**src/rtl/snake_game_ctrl.sv**
```systemverilog
// Game sequencer for the snake datapath: game FSM, move tick and direction commit,
// LFSR food placement verified against the segment scan, eat detection, speed and score.
module snake_game_ctrl #(
  parameter int unsigned SCAN_LEN    = 220,
  parameter logic [23:0] TICK_CYCLES = 24'd2000000,
  parameter logic [23:0] TICK_MIN    = 24'd500000,
  parameter logic [23:0] TICK_STEP   = 24'd50000,
  parameter logic [15:0] LFSR_SEED   = 16'hACE1
) (
  input  logic       clk,
  input  logic       rst,
  input  logic       i_start,
  input  logic [3:0] i_btn,
  output logic [1:0] o_state,
  output logic       o_snake_rst_n,
  output logic       o_tick,
  output logic [1:0] o_dir,
  output logic       o_eat,
  input  logic [4:0] i_pos_x,
  input  logic [3:0] i_pos_y,
  input  logic       i_pos_first,
  input  logic       i_pos_last,
  input  logic       i_pos_valid,
  input  logic       i_failure,
  input  logic       i_success,
  output logic [4:0] o_food_x,
  output logic [3:0] o_food_y,
  output logic       o_food_valid,
  output logic [7:0] o_score
);

  typedef enum logic [1:0] {
    ST_IDLE = 2'b00,
    ST_PLAY = 2'b01,
    ST_OVER = 2'b10,
    ST_WIN  = 2'b11
  } state_e;

  typedef enum logic [2:0] {
    F_OFF,
    F_FIND,
    F_WAIT,
    F_SCAN,
    F_VALID
  } food_e;

  localparam int unsigned   HW         = (SCAN_LEN > 1) ? $clog2(SCAN_LEN) : 1;
  localparam logic [HW-1:0] HOLD_MAX   = HW'(SCAN_LEN - 1);
  localparam logic [23:0]   STEP_LIMIT = TICK_MIN + TICK_STEP;

  state_e      state_q, state_d;
  food_e       food_q, food_d;
  logic [HW-1:0] hold_q, hold_d;
  logic [23:0] timer_q, timer_d;
  logic [23:0] period_q, period_d;
  logic        tick_q, tick_d;
  logic [1:0]  dir_q, dir_d;
  logic [1:0]  pend_q, pend_d;
  logic        eat_q, eat_d;
  logic [4:0]  food_x_q, food_x_d;
  logic [3:0]  food_y_q, food_y_d;
  logic        food_valid_q, food_valid_d;
  logic [7:0]  score_q, score_d;
  logic [15:0] lfsr_q, lfsr_d;
  logic        snake_rst_n_q, snake_rst_n_d;

  logic [4:0]  cand_x;
  logic [3:0]  cand_y;
  logic        cand_ok;
  logic        btn_one;
  logic [1:0]  cand_dir;
  logic        dir_ok;
  logic        head_seen;
  logic        seg_hit;

  always_comb begin
    cand_x    = lfsr_q[4:0];
    cand_y    = lfsr_q[8:5];
    cand_ok   = (cand_x != 5'd0) && (cand_x <= 5'd20) && (cand_y != 4'd0);
    btn_one   = (i_btn != 4'd0) && ((i_btn & (i_btn - 4'd1)) == 4'd0);
    // Direction code equals the bit index of the single pressed button.
    case (i_btn)
      4'b0010: cand_dir = 2'b01;
      4'b0100: cand_dir = 2'b10;
      4'b1000: cand_dir = 2'b11;
      default: cand_dir = 2'b00;
    endcase
    dir_ok    = btn_one && !((cand_dir[1] == dir_q[1]) && (cand_dir[0] != dir_q[0]));
    head_seen = i_pos_valid && i_pos_first;
    seg_hit   = i_pos_valid && (i_pos_x == food_x_q) && (i_pos_y == food_y_q);
  end

  always_comb begin
    state_d  = state_q;
    food_d   = food_q;
    hold_d   = hold_q;
    timer_d  = timer_q;
    period_d = period_q;
    tick_d   = tick_q;
    dir_d    = dir_q;
    pend_d   = pend_q;
    eat_d    = 1'b0;
    food_x_d = food_x_q;
    food_y_d = food_y_q;
    score_d  = score_q;
    lfsr_d   = {lfsr_q[14:0], lfsr_q[15] ^ lfsr_q[13] ^ lfsr_q[12] ^ lfsr_q[10]};

    unique case (state_q)
      ST_IDLE: begin
        if (hold_q != HOLD_MAX) begin
          hold_d = hold_q + HW'(1);
        end else if (i_start) begin
          state_d  = ST_PLAY;
          food_d   = F_FIND;
          score_d  = '0;
          period_d = TICK_CYCLES;
          dir_d    = 2'b00;
          pend_d   = 2'b00;
          timer_d  = '0;
          tick_d   = 1'b0;
        end
      end

      ST_PLAY: begin
        if (i_failure) begin
          state_d = ST_OVER;
          tick_d  = 1'b0;
        end else if (i_success) begin
          state_d = ST_WIN;
          tick_d  = 1'b0;
        end else begin
          if (dir_ok) pend_d = cand_dir;
          if (tick_q && head_seen) tick_d = 1'b0;
          // A wrap while the previous request is still pending keeps o_tick high but is not a new move.
          if (timer_q >= period_q - 24'd1) begin
            timer_d = '0;
            tick_d  = 1'b1;
            if (!tick_q) dir_d = pend_q;
          end else begin
            timer_d = timer_q + 24'd1;
          end

          case (food_q)
            F_FIND: begin
              if (cand_ok) begin
                food_x_d = cand_x;
                food_y_d = cand_y;
                food_d   = F_WAIT;
              end
            end
            F_WAIT: begin
              if (head_seen) begin
                if (seg_hit)         food_d = F_FIND;
                else if (i_pos_last) food_d = F_VALID;
                else                 food_d = F_SCAN;
              end
            end
            F_SCAN: begin
              if (i_pos_valid) begin
                if (seg_hit)         food_d = F_FIND;
                else if (i_pos_last) food_d = F_VALID;
              end
            end
            F_VALID: begin
              if (head_seen && seg_hit) begin
                eat_d    = 1'b1;
                food_d   = F_FIND;
                score_d  = (score_q == 8'hFF) ? score_q : score_q + 8'd1;
                period_d = (period_q >= STEP_LIMIT) ? period_q - TICK_STEP : TICK_MIN;
              end
            end
            default: food_d = food_q;
          endcase
        end
      end

      ST_OVER, ST_WIN: begin
        tick_d = 1'b0;
        if (i_start) begin
          state_d = ST_IDLE;
          hold_d  = '0;
          food_d  = F_OFF;
        end
      end

      default: state_d = ST_IDLE;
    endcase

    food_valid_d  = (food_d == F_VALID);
    snake_rst_n_d = (state_d != ST_IDLE);
  end

  always_ff @(posedge clk) begin
    if (rst) begin
      state_q       <= ST_IDLE;
      food_q        <= F_OFF;
      hold_q        <= '0;
      timer_q       <= '0;
      period_q      <= TICK_CYCLES;
      tick_q        <= 1'b0;
      dir_q         <= 2'b00;
      pend_q        <= 2'b00;
      eat_q         <= 1'b0;
      food_x_q      <= '0;
      food_y_q      <= '0;
      food_valid_q  <= 1'b0;
      score_q       <= '0;
      lfsr_q        <= LFSR_SEED;
      snake_rst_n_q <= 1'b0;
    end else begin
      state_q       <= state_d;
      food_q        <= food_d;
      hold_q        <= hold_d;
      timer_q       <= timer_d;
      period_q      <= period_d;
      tick_q        <= tick_d;
      dir_q         <= dir_d;
      pend_q        <= pend_d;
      eat_q         <= eat_d;
      food_x_q      <= food_x_d;
      food_y_q      <= food_y_d;
      food_valid_q  <= food_valid_d;
      score_q       <= score_d;
      lfsr_q        <= lfsr_d;
      snake_rst_n_q <= snake_rst_n_d;
    end
  end

  assign o_state       = state_q;
  assign o_snake_rst_n = snake_rst_n_q;
  assign o_tick        = tick_q;
  assign o_dir         = dir_q;
  assign o_eat         = eat_q;
  assign o_food_x      = food_x_q;
  assign o_food_y      = food_y_q;
  assign o_food_valid  = food_valid_q;
  assign o_score       = score_q;

endmodule

```
**config.mk**
```make
export PLATFORM = ihp-sg13g2
export DESIGN_NAME = snake_game_ctrl
export DESIGN_NICKNAME = d
export VERILOG_FILES = /design/src/rtl/snake_game_ctrl.sv
export SDC_FILE = /design/constraint.sdc
export NUM_CORES = 1
export LEC_CHECK = 0
export BUFFER_PORTS_ARGS = -buffer_cell sg13g2_buf_2
export CORE_UTILIZATION = 40
export CTS_CLUSTER_DIAMETER = 60
export CTS_CLUSTER_SIZE = 6
export DETAILED_ROUTE_END_ITERATION = 6
export SLEW_MARGIN = 20
export SYNTH_ARGS = -nofsm -noshare
export SYNTH_HDL_FRONTEND = slang
export SYNTH_SLANG_ARGS = --single-unit
```
**constraint.sdc**
```tcl
create_clock -name clk -period 2 [get_ports clk]
set_clock_uncertainty 0.2 [all_clocks]
set_input_delay 0.4 -clock clk [delete_from_list [all_inputs] [get_ports clk]]
set_output_delay 0.4 -clock clk [all_outputs]
set_load 0.01 [all_outputs]
```
Word-level counts from Yosys, hierarchy flattened. Index checks and enable logic that the tools add are counted. Widths: inputs -> output; s select.

Flip-flop bits (word level): 102. Word-level logic and storage cells: 156.

Add/subtract/negate cells: 6. Order comparisons: 3. Equal/unequal tests: 30. Muxes and demuxes: 65. Bitwise operators: 8. Reductions and logical operators: 29.

Operator list (number): $mux 24 (12); $pmux 24 s2 (2); $mux 8 (8); $mux 3 (13); $pmux 8 s2 (2); $mux 2 (14); $add 24x1->24 const B (1); $ge 24x20->1 const B (1); $ge 24x24->1 (1); $ne 2x2->1 const B (12); $sub 24x1->24 const B (1); $sub 24x16->24 const B (1); $add 8x1->8 const B (2); $reduce_and 7->1 (2); $pmux 2 s3 (2); $pmux 3 s4 (1); $logic_and 1x1->1 (10); $reduce_and 5->1 (2); $pmux 3 s3 (1); $eq 8x8->1 const B (1); $ne 8x8->1 const B (1); $pmux 2 s2 (2); $reduce_and 8->1 (1); $reduce_bool 4->1 (2); 29 further kinds (46).

Logic depth before layout (Yosys ltp). Gate-level depths: netlist (run 1).

Depth after elaboration: 10. Mapped depth: 13. Mapped depth without buffers: 9.

Worst setup path before layout (run 1). Ideal clock, no wire load.

Kind: reg-to-reg. Start point: reg period_q[7]. End point: reg timer_q[10]. Setup time: 125 ps. Arrival time: 1871 ps. Required time: 1675 ps. Setup slack: -195 ps. Stages on the path, launching flop included: 14. Buffers on the path: 4. Cell sequence: dfrbpq_1 -> buf_8 -> or3_2 -> buf_4 -> nor4_2 -> buf_8 -> a21oi_2 -> a221oi_1 -> o21ai_1 -> a22oi_1 -> nand3_1 -> nor3_2 -> buf_8 -> nor3_1.

Word-level cells in the longest chain between the ends: 6.

Ends and longest elaborated chain: start: declaration (RTL line 55) `logic [23:0] period_q, period_d;`; start signal: assignment (RTL line 215) `period_q <= period_d;`; $sub 24x1->24 (RTL line 135) `if (timer_q >= period_q - 24'd1) begin`; $ge 24x24->1 (RTL line 135); $mux 24 (RTL line 135); $mux 24 (RTL line 128) `end else if (i_success) begin`; $mux 24 (RTL line 125) `if (i_failure) begin`; $pmux 24 s2 (RTL line 108) `unique case (state_q)`; end signal: assignment (RTL line 214) `timer_q <= timer_d;`; end: declaration (RTL line 54) `logic [23:0] timer_q, timer_d;`.

Every way passes these cells. The select of a mux whose other input is x is not followed. A chain may end at the register's enable or synchronous reset.

Final worst setup path (run 1).
Start point: reg period_q[10]. End point: reg dir_q[1], in the netlist o_dir[1].

Word-level cells in the longest chain between the ends: 4.

Ends and longest elaborated chain: $sub 24x1->24 (RTL line 135); $ge 24x24->1 (RTL line 135); $ne 2x2->1 (no line); $reduce_and 7->1 (no line); end signal: assignment (RTL line 217) `dir_q <= dir_d;`; end: declaration (RTL line 57) `logic [1:0] dir_q, dir_d;`.

Every way passes these cells.

==> results.py, run 1 <==
metrics = {
    "route": {
        "dr_wl_metal4_um": 395,
        "top_layer_used": "Metal4",
        "wl_metal3_mm": 9.41,
        "drt_wl_total_mm": 21.3,
        "num_vias": 5626,
        "vias_per_cell": 5.41,
        "drc": 0,
        "ant_nets": 0,
        "wl_metal2_mm": 11.5,
        "drt-wirelength-per-cell_um": 20.5,
        "first_iter_violations": 272,
        "drt-pass1-iter-count": 4,
    },
    "clocking": {
        "clk_latency_ns": 0.30,
        "clockRootBuffer": "buf_8",
        "htree_num_levels": 4,
        "cts_buffer_depth": 2,
        "clk_pin_slew_ns": 0.03,
        "numCtsBuffers": 17,
        "cts_tree": "done",
        "clkSinkCount": 98,
        "hold_buffers": 0,
    },
    "timing": {
        "fin_crit_sh_pct": 111,
        "timing.fmax_ghz": 0.452,
        "final_max_slew_viol_count": 0,
        "layout_setup_ws_ns": -0.212,
        "min_period_ns": 2.21,
        "rsz0062_at_grt": "yes",
        "drv_fanout": 1,
        "slew_headroom_pct": 90.3,
        "worstMarginPinSlew_ns": 0.243,
        "finalHoldViolations": 0,
        "finalSetupViolations": 27,
    },
    "global_route": {
        "grt_pass1_vias": 5877,
        "overflow": 0,
        "grt_pass1_wl_mm": 34.8,
        "grt_max_degree": 17,
        "antenna_found_initial": 0,
        "grt_usage_pct": 7.06,
    },
    "worst_hold_path": {
        "min_from": "lfsr_q[11]",
        "holdCritPathClass": "reg2reg",
    },
    "finish": {
        "drive_gt1_share_pct": 12.5,
        "diodes": 0,
        "nets": 1049,
        "final_cells": 1040,
        "area_growth_pct": 25.4,
    },
    "logic_synthesis": {
        "netlist_instances": 741,
        "synthSimpleGateAreaFrac_pct": 27.7,
        "synth_area_um2": 11400,
        "synthMuxAreaShare_pct": 2.23,
        "synth_compound_area_share_pct": 12.0,
        "post_synth.cell_area_avg_um2": 15.3,
        "ys_types": 38,
        "ys_seq_elements": 98,
        "synth_comb_area_leader": "simple AND/OR/NAND/NOR gates",
        "synth_top_area_share_pct": 42.2,
        "synth_commonest_cells": "98 x dfrbpq_1, 74 x nor2_1, 51 x a21oi_1",
        "yosysMostFrequentCell": "dfrbpq_1",
        "synth_area_leaders": "dfrbpq_1 42%, nor2_1 4.7%, xnor2_1 4.2%",
        "ys.warnings.count": 1,
        "synth_top_area_cell": "dfrbpq_1",
        "synth-xor-area-share_pct": 7.79,
        "synth_flop_cell": "dfrbpq_1",
        "synth_seq_area_share_pct": 42.2,
    },
    "power": {
        "p_int_w": 0.00391,
        "p_leak_nw": 923,
        "ir_drop_v": 0.0113,
        "seqPwrFrac_pct": 57.7,
        "pwr-share-comb_pct": 2.5,
        "clockPowerShare_pct": 39.8,
        "p_total_w": 0.00461,
        "powerDensity_nw_per_um2": 324,
        "power_switching_w": 0.000698,
        "switching_share_pct": 15.1,
    },
    "worst_setup_path": {
        "crit_start": "period_q[10]",
        "worstSetupStartpointType": "flop",
        "worstSetupPathType": "reg2reg",
        "reg2reg_from": "period_q[10]",
        "end_kind": "flop",
        "required_ns": 1.98,
        "worstPathArrival_ns": 2.19,
        "crit_fanout": 5,
    },
    "floorplanning": {
        "taps": 0,
        "initial_core_util_pct": 40.7,
        "io_pins": 46,
        "die_width_um": 204,
        "die_area_um2": 41400,
        "core_um2": 27900,
        "num_rows": 44,
        "die_y_um": 204,
    },
    "outcome": {
        "outcome": "finished, violations left",
        "violations": "max-fanout violations, negative setup slack",
    },
    "placement": {
        "dp_hpwl_mm": 16.5,
        "gp_congestion": 0.503,
        "dpl.cell_count": 986,
        "numPortBuffers": 45,
    },
    "flow_run": {
        "max_cap_violations": 0,
    },
}
==> through the flow <==
step                TNS (ns)  worst slack, ns  area, um^2  hold slack (ns)  util [%]
global placement       -9.16           -0.242       13000           0.0615      46.7
floorplan              -4.59           -0.195       12100           0.0464         -
global route           -8.95           -0.343       14300           0.0870      51.0
finish                 -4.43           -0.212       14300           0.0710      51.0
CTS                    -4.78           -0.194       14000           0.0797      50.3
detailed placement    -10.51           -0.251       13000           0.0690      46.7
==> cell families (layout without fill, tap and decap cells) <==
family,Yosys count,after routing
xor+xnor,61,61
buf+inv,88,290
mux,14,14
other cells,1,98
compound gates,135,135
simple gates,344,344
flops,98,98
==> layer usage <==
layer / up-vias / global-route usage (%)
Metal4: 0 / 0
Metal2: 2450 / 17.4
Metal1: 3104 / -
Metal5: - / 0
Metal3: 72 / 11.5
==> sequential cells by signal, indices dropped and copies added, names as in the netlist <==
| signal | flops |
|---|---|
| period_q | 20 |
| o_dir | 2 |
| o_food_valid | 1 |
| o_snake_rst_n | 1 |
| pend_q | 2 |
| o_food_x | 5 |
| o_tick | 1 |
| o_food_y | 4 |
| o_score | 8 |
| lfsr_q | 16 |
| timer_q | 24 |
| o_state | 2 |
| food_q | 3 |
| hold_q | 8 |
| o_eat | 1 |
==> final timing paths <==
check                                   to  slack, ns  depth (start not counted)
worst max-delay path              o_dir[1]      -0.21                         13
worst min-delay path            lfsr_q[12]       0.07                          1
worst max register to register    o_dir[1]      -0.21                         13
worst min register to register  lfsr_q[12]       0.07                          1
==> power by group through the flow <==
stage | Clock [W] | Sequential, W | Combinational [W]
finish | 0.00183 | 0.00266 | 0.000117
global route | 0.00196 | 0.00266 | 0.000133
CTS | 0.00188 | 0.00266 | 0.000113
detailed placement | 0 | 0.00268 | 0.000113
global placement | 0 | 0.00268 | 0.000112
floorplan | 0 | 0.00268 | 0.0000738
==> critical path: stages (launching register included) <==
cell and delay, ns:
dfrbpq_2 0.19, or4_2 0.25, nor4_2 0.18, buf_8 0.12, buf_1 0.09, nand2_1 0.06, xnor2_1 0.14, buf_2 0.11
o21ai_1 0.11, a221oi_1 0.10, buf_2 0.12, buf_2 0.09, nor4_2 0.14, mux2_1 0.20
==> placed cells by master (no fill, tap or decap), types with 2 or more instances in the layout <==
master	n
or2_1	22
xnor2_1	33
nor2b_1	30
nand2b_1	14
and4_1	8
a21oi_2	2
and2_1	29
nor4_2	8
buf_16	17
nor3_2	9
buf_1	153
nand2_1	46
buf_2	66
or4_2	2
a221oi_1	14
nor4_1	8
buf_8	8
a22oi_1	11
buf_4	7
a21o_1	9
and3_1	5
nand3_1	25
tiehi	98
or3_1	2
mux2_1	14
inv_1	38
a21oi_1	50
xor2_1	28
nand3b_1	6
nand4_1	16
o21ai_1	48
dfrbpq_1	95
nor3_1	33
dfrbpq_2	3
nor2_1	74
==> timing repair <==
action | in CTS | in global routing
resized for setup | 14 | 21
pin swaps | 25 | 32
endpoints found under the setup margin | 27 | 53
setup buffers | 11 | 14
==> layout make-up <==
type / instances / area [um^2]
clock buffers: 17 / 749
clock inverters: 14 / 76.2
fillers: 1653 / 13700
inverters: 25 / 138
multi-input cells: 554 / 5750
flip-flops and latches: 98 / 4810
tie cells: 98 / 711
repair buffers: 234 / 2020
No activity file was read; power rests on OpenSTA's default activity.
==> run 2, diff against run 1 <==
BUFFER_PORTS_ARGS = -buffer_cell sg13g2_buf_4   (was -buffer_cell sg13g2_buf_2)
==> results.py, run 2 (synthesis gave the netlist of run 1 again) <==
metrics = {
    "route": {
        "ant_nets": 0,
        "drc": 0,
        "drt-pass1-iter-count": 5,
        "first_iter_violations": 194,
        "num_vias": 5580,
        "drt_wl_total_mm": 21.0,
        "wl_metal3_mm": 9.36,
        "wl_metal2_mm": 11.1,
        "drt-wirelength-per-cell_um": 20.2,
        "dr_wl_metal4_um": 497,
        "vias_per_cell": 5.39,
    },
    "timing": {
        "fin_crit_sh_pct": 112,
        "timing.fmax_ghz": 0.448,
        "finalSetupViolations": 27,
        "hold_slack_ns": 0.0582,
        "drv_fanout": 1,
        "min_period_ns": 2.23,
        "worstMarginPinSlew_ns": 0.256,
        "final_max_slew_viol_count": 0,
        "rsz0062_at_grt": "yes",
        "layout_setup_ws_ns": -0.232,
        "finalHoldViolations": 0,
        "slew_headroom_pct": 89.8,
    },
    "finish": {
        "nets": 1045,
        "largest_register": "timer_q",
        "drive_gt1_share_pct": 13.9,
        "final_cells": 1036,
        "largest_reg_flops": 24,
        "mostFrequentLayoutCells": "147 x buf_1, 98 x tiehi, 96 x dfrbpq_1",
        "reg_top3": "timer_q (24), period_q (20), lfsr_q (16)",
        "fill_cells": 1610,
        "diodes": 0,
        "final_common_cell": "buf_1",
        "area_growth_pct": 29.1,
    },
    "flow_run": {
        "max_cap_violations": 0,
    },
    "worst_setup_path": {
        "crit_start": "period_q[10]",
        "rrSetupSlack_ns": -0.23,
        "crit_fanout": 6,
        "worstSetupPathType": "reg2reg",
        "required_ns": 1.98,
        "reg2regPathDepth": 13,
        "r2r-end": "o_dir[1]",
        "reg2reg_from": "period_q[10]",
        "cp_slowest_cell": "or4_2",
        "critPathMaxStageDelay_ns": 0.26,
        "path_cells": "or4_2, nor4_2, buf_8, buf_8, nand2_2, a221oi_1, nor4_2, o21ai_1, a221oi_1, buf_2, buf_8, nor4_2, mux2_1",
        "worstPathArrival_ns": 2.22,
        "worstSetupStartpointType": "flop",
        "end_kind": "flop",
    },
    "worst_hold_path": {
        "hold_path_depth": 1,
        "min_from": "lfsr_q[11]",
        "holdCritPathClass": "reg2reg",
        "holdPathEnd": "lfsr_q[12]",
    },
    "clocking": {
        "clkSinkCount": 98,
        "cts_tree": "done",
        "htree_num_levels": 4,
        "clk_pin_slew_ns": 0.03,
        "clk_latency_ns": 0.30,
        "cts_buffer_depth": 2,
        "numCtsBuffers": 17,
        "clockRootBuffer": "buf_8",
    },
    "power": {
        "powerDensity_nw_per_um2": 315,
        "p_leak_nw": 910,
        "ir_drop_v": 0.00918,
    },
    "floorplanning": {
        "die_y_um": 204,
        "die_area_um2": 41400,
        "core_um2": 27900,
        "io_pins": 46,
        "initial_core_util_pct": 40.7,
        "num_rows": 44,
        "taps": 0,
        "die_width_um": 204,
    },
    "placement": {
        "dp_hpwl_mm": 16.2,
        "gp_congestion": 0.502,
        "numPortBuffers": 45,
        "dpl.cell_count": 987,
    },
    "global_route": {
        "grt_max_degree": 17,
        "antenna_found_initial": 0,
        "grt_usage_pct": 7.05,
        "overflow": 0,
        "grt_pass1_wl_mm": 34.5,
        "grt_pass1_vias": 5867,
    },
    "outcome": {
        "violations": "max-fanout violations, negative setup slack",
        "outcome": "finished, violations left",
    },
}
-- run 2: where the power goes --
part           switching, W  internal, W
logic             0.0000723    0.0000541
registers         0.0000108      0.00265
clock network      0.000611      0.00122
-- run 2: critical path: cells and delay by family (launching register included) --
kind,cells,cell delay [ns]
compound gates,3,0.40
flops,1,0.18
buf+inv,4,0.41
simple gates,5,0.72
mux,1,0.20
-- run 2: worst max path at each step --
stage,to,slack [ns],depth (start not counted)
floorplan,timer_q[10],-0.20,13
global placement,period_q[17],-0.23,9
detailed placement,period_q[20],-0.27,10
CTS,o_dir[1],-0.20,13
global route,timer_q[4],-0.39,15
finish,o_dir[1],-0.23,13
-- run 2: what timing repair did --
action,in CTS,in global routing
hold buffers,0,0
pin swaps,46,15
setup buffers,12,7
setup endpoints to repair,33,36
resized for setup,41,4
-- run 2: metal layers --
| layer | up-vias | share of wire (%) | GRT usage (%) |
|---|---|---|---|
| Metal5 | - | 0 | 0 |
| Metal1 | 3086 | - | - |
| Metal2 | 2408 | 53 | 17.3 |
| Metal4 | 0 | 2.4 | 0 |
| Metal3 | 86 | 45 | 11.5 |
-- run 2: final cells by class --
type / count / area, um^2 / area share (%)
clock buffer: 17 / 749 / 5.11
timing repair buffer: 230 / 2340 / 15.9
inverter: 25 / 138 / 0.940
sequential: 98 / 4800 / 32.7
tie: 98 / 711 / 4.85
clock inverter: 14 / 76.2 / 0.519
multi-input combinational: 554 / 5860 / 39.9
-- run 2: stage by stage --
stage	utilization, %	setup slack, ns	setup TNS (ns)	instance area [um^2]	power, W
2_1_floorplan	-	-0.195	-4.59	12100	0.00276
3_3_place_gp	47.6	-0.230	-8.94	13300	0.00281
3_5_place_dp	47.6	-0.267	-11.34	13300	0.00281
4_1_cts	52.1	-0.199	-4.34	14600	0.00466
5_1_grt	52.5	-0.387	-9.91	14700	0.00475
6_report	52.5	-0.232	-5.28	14700	0.00462
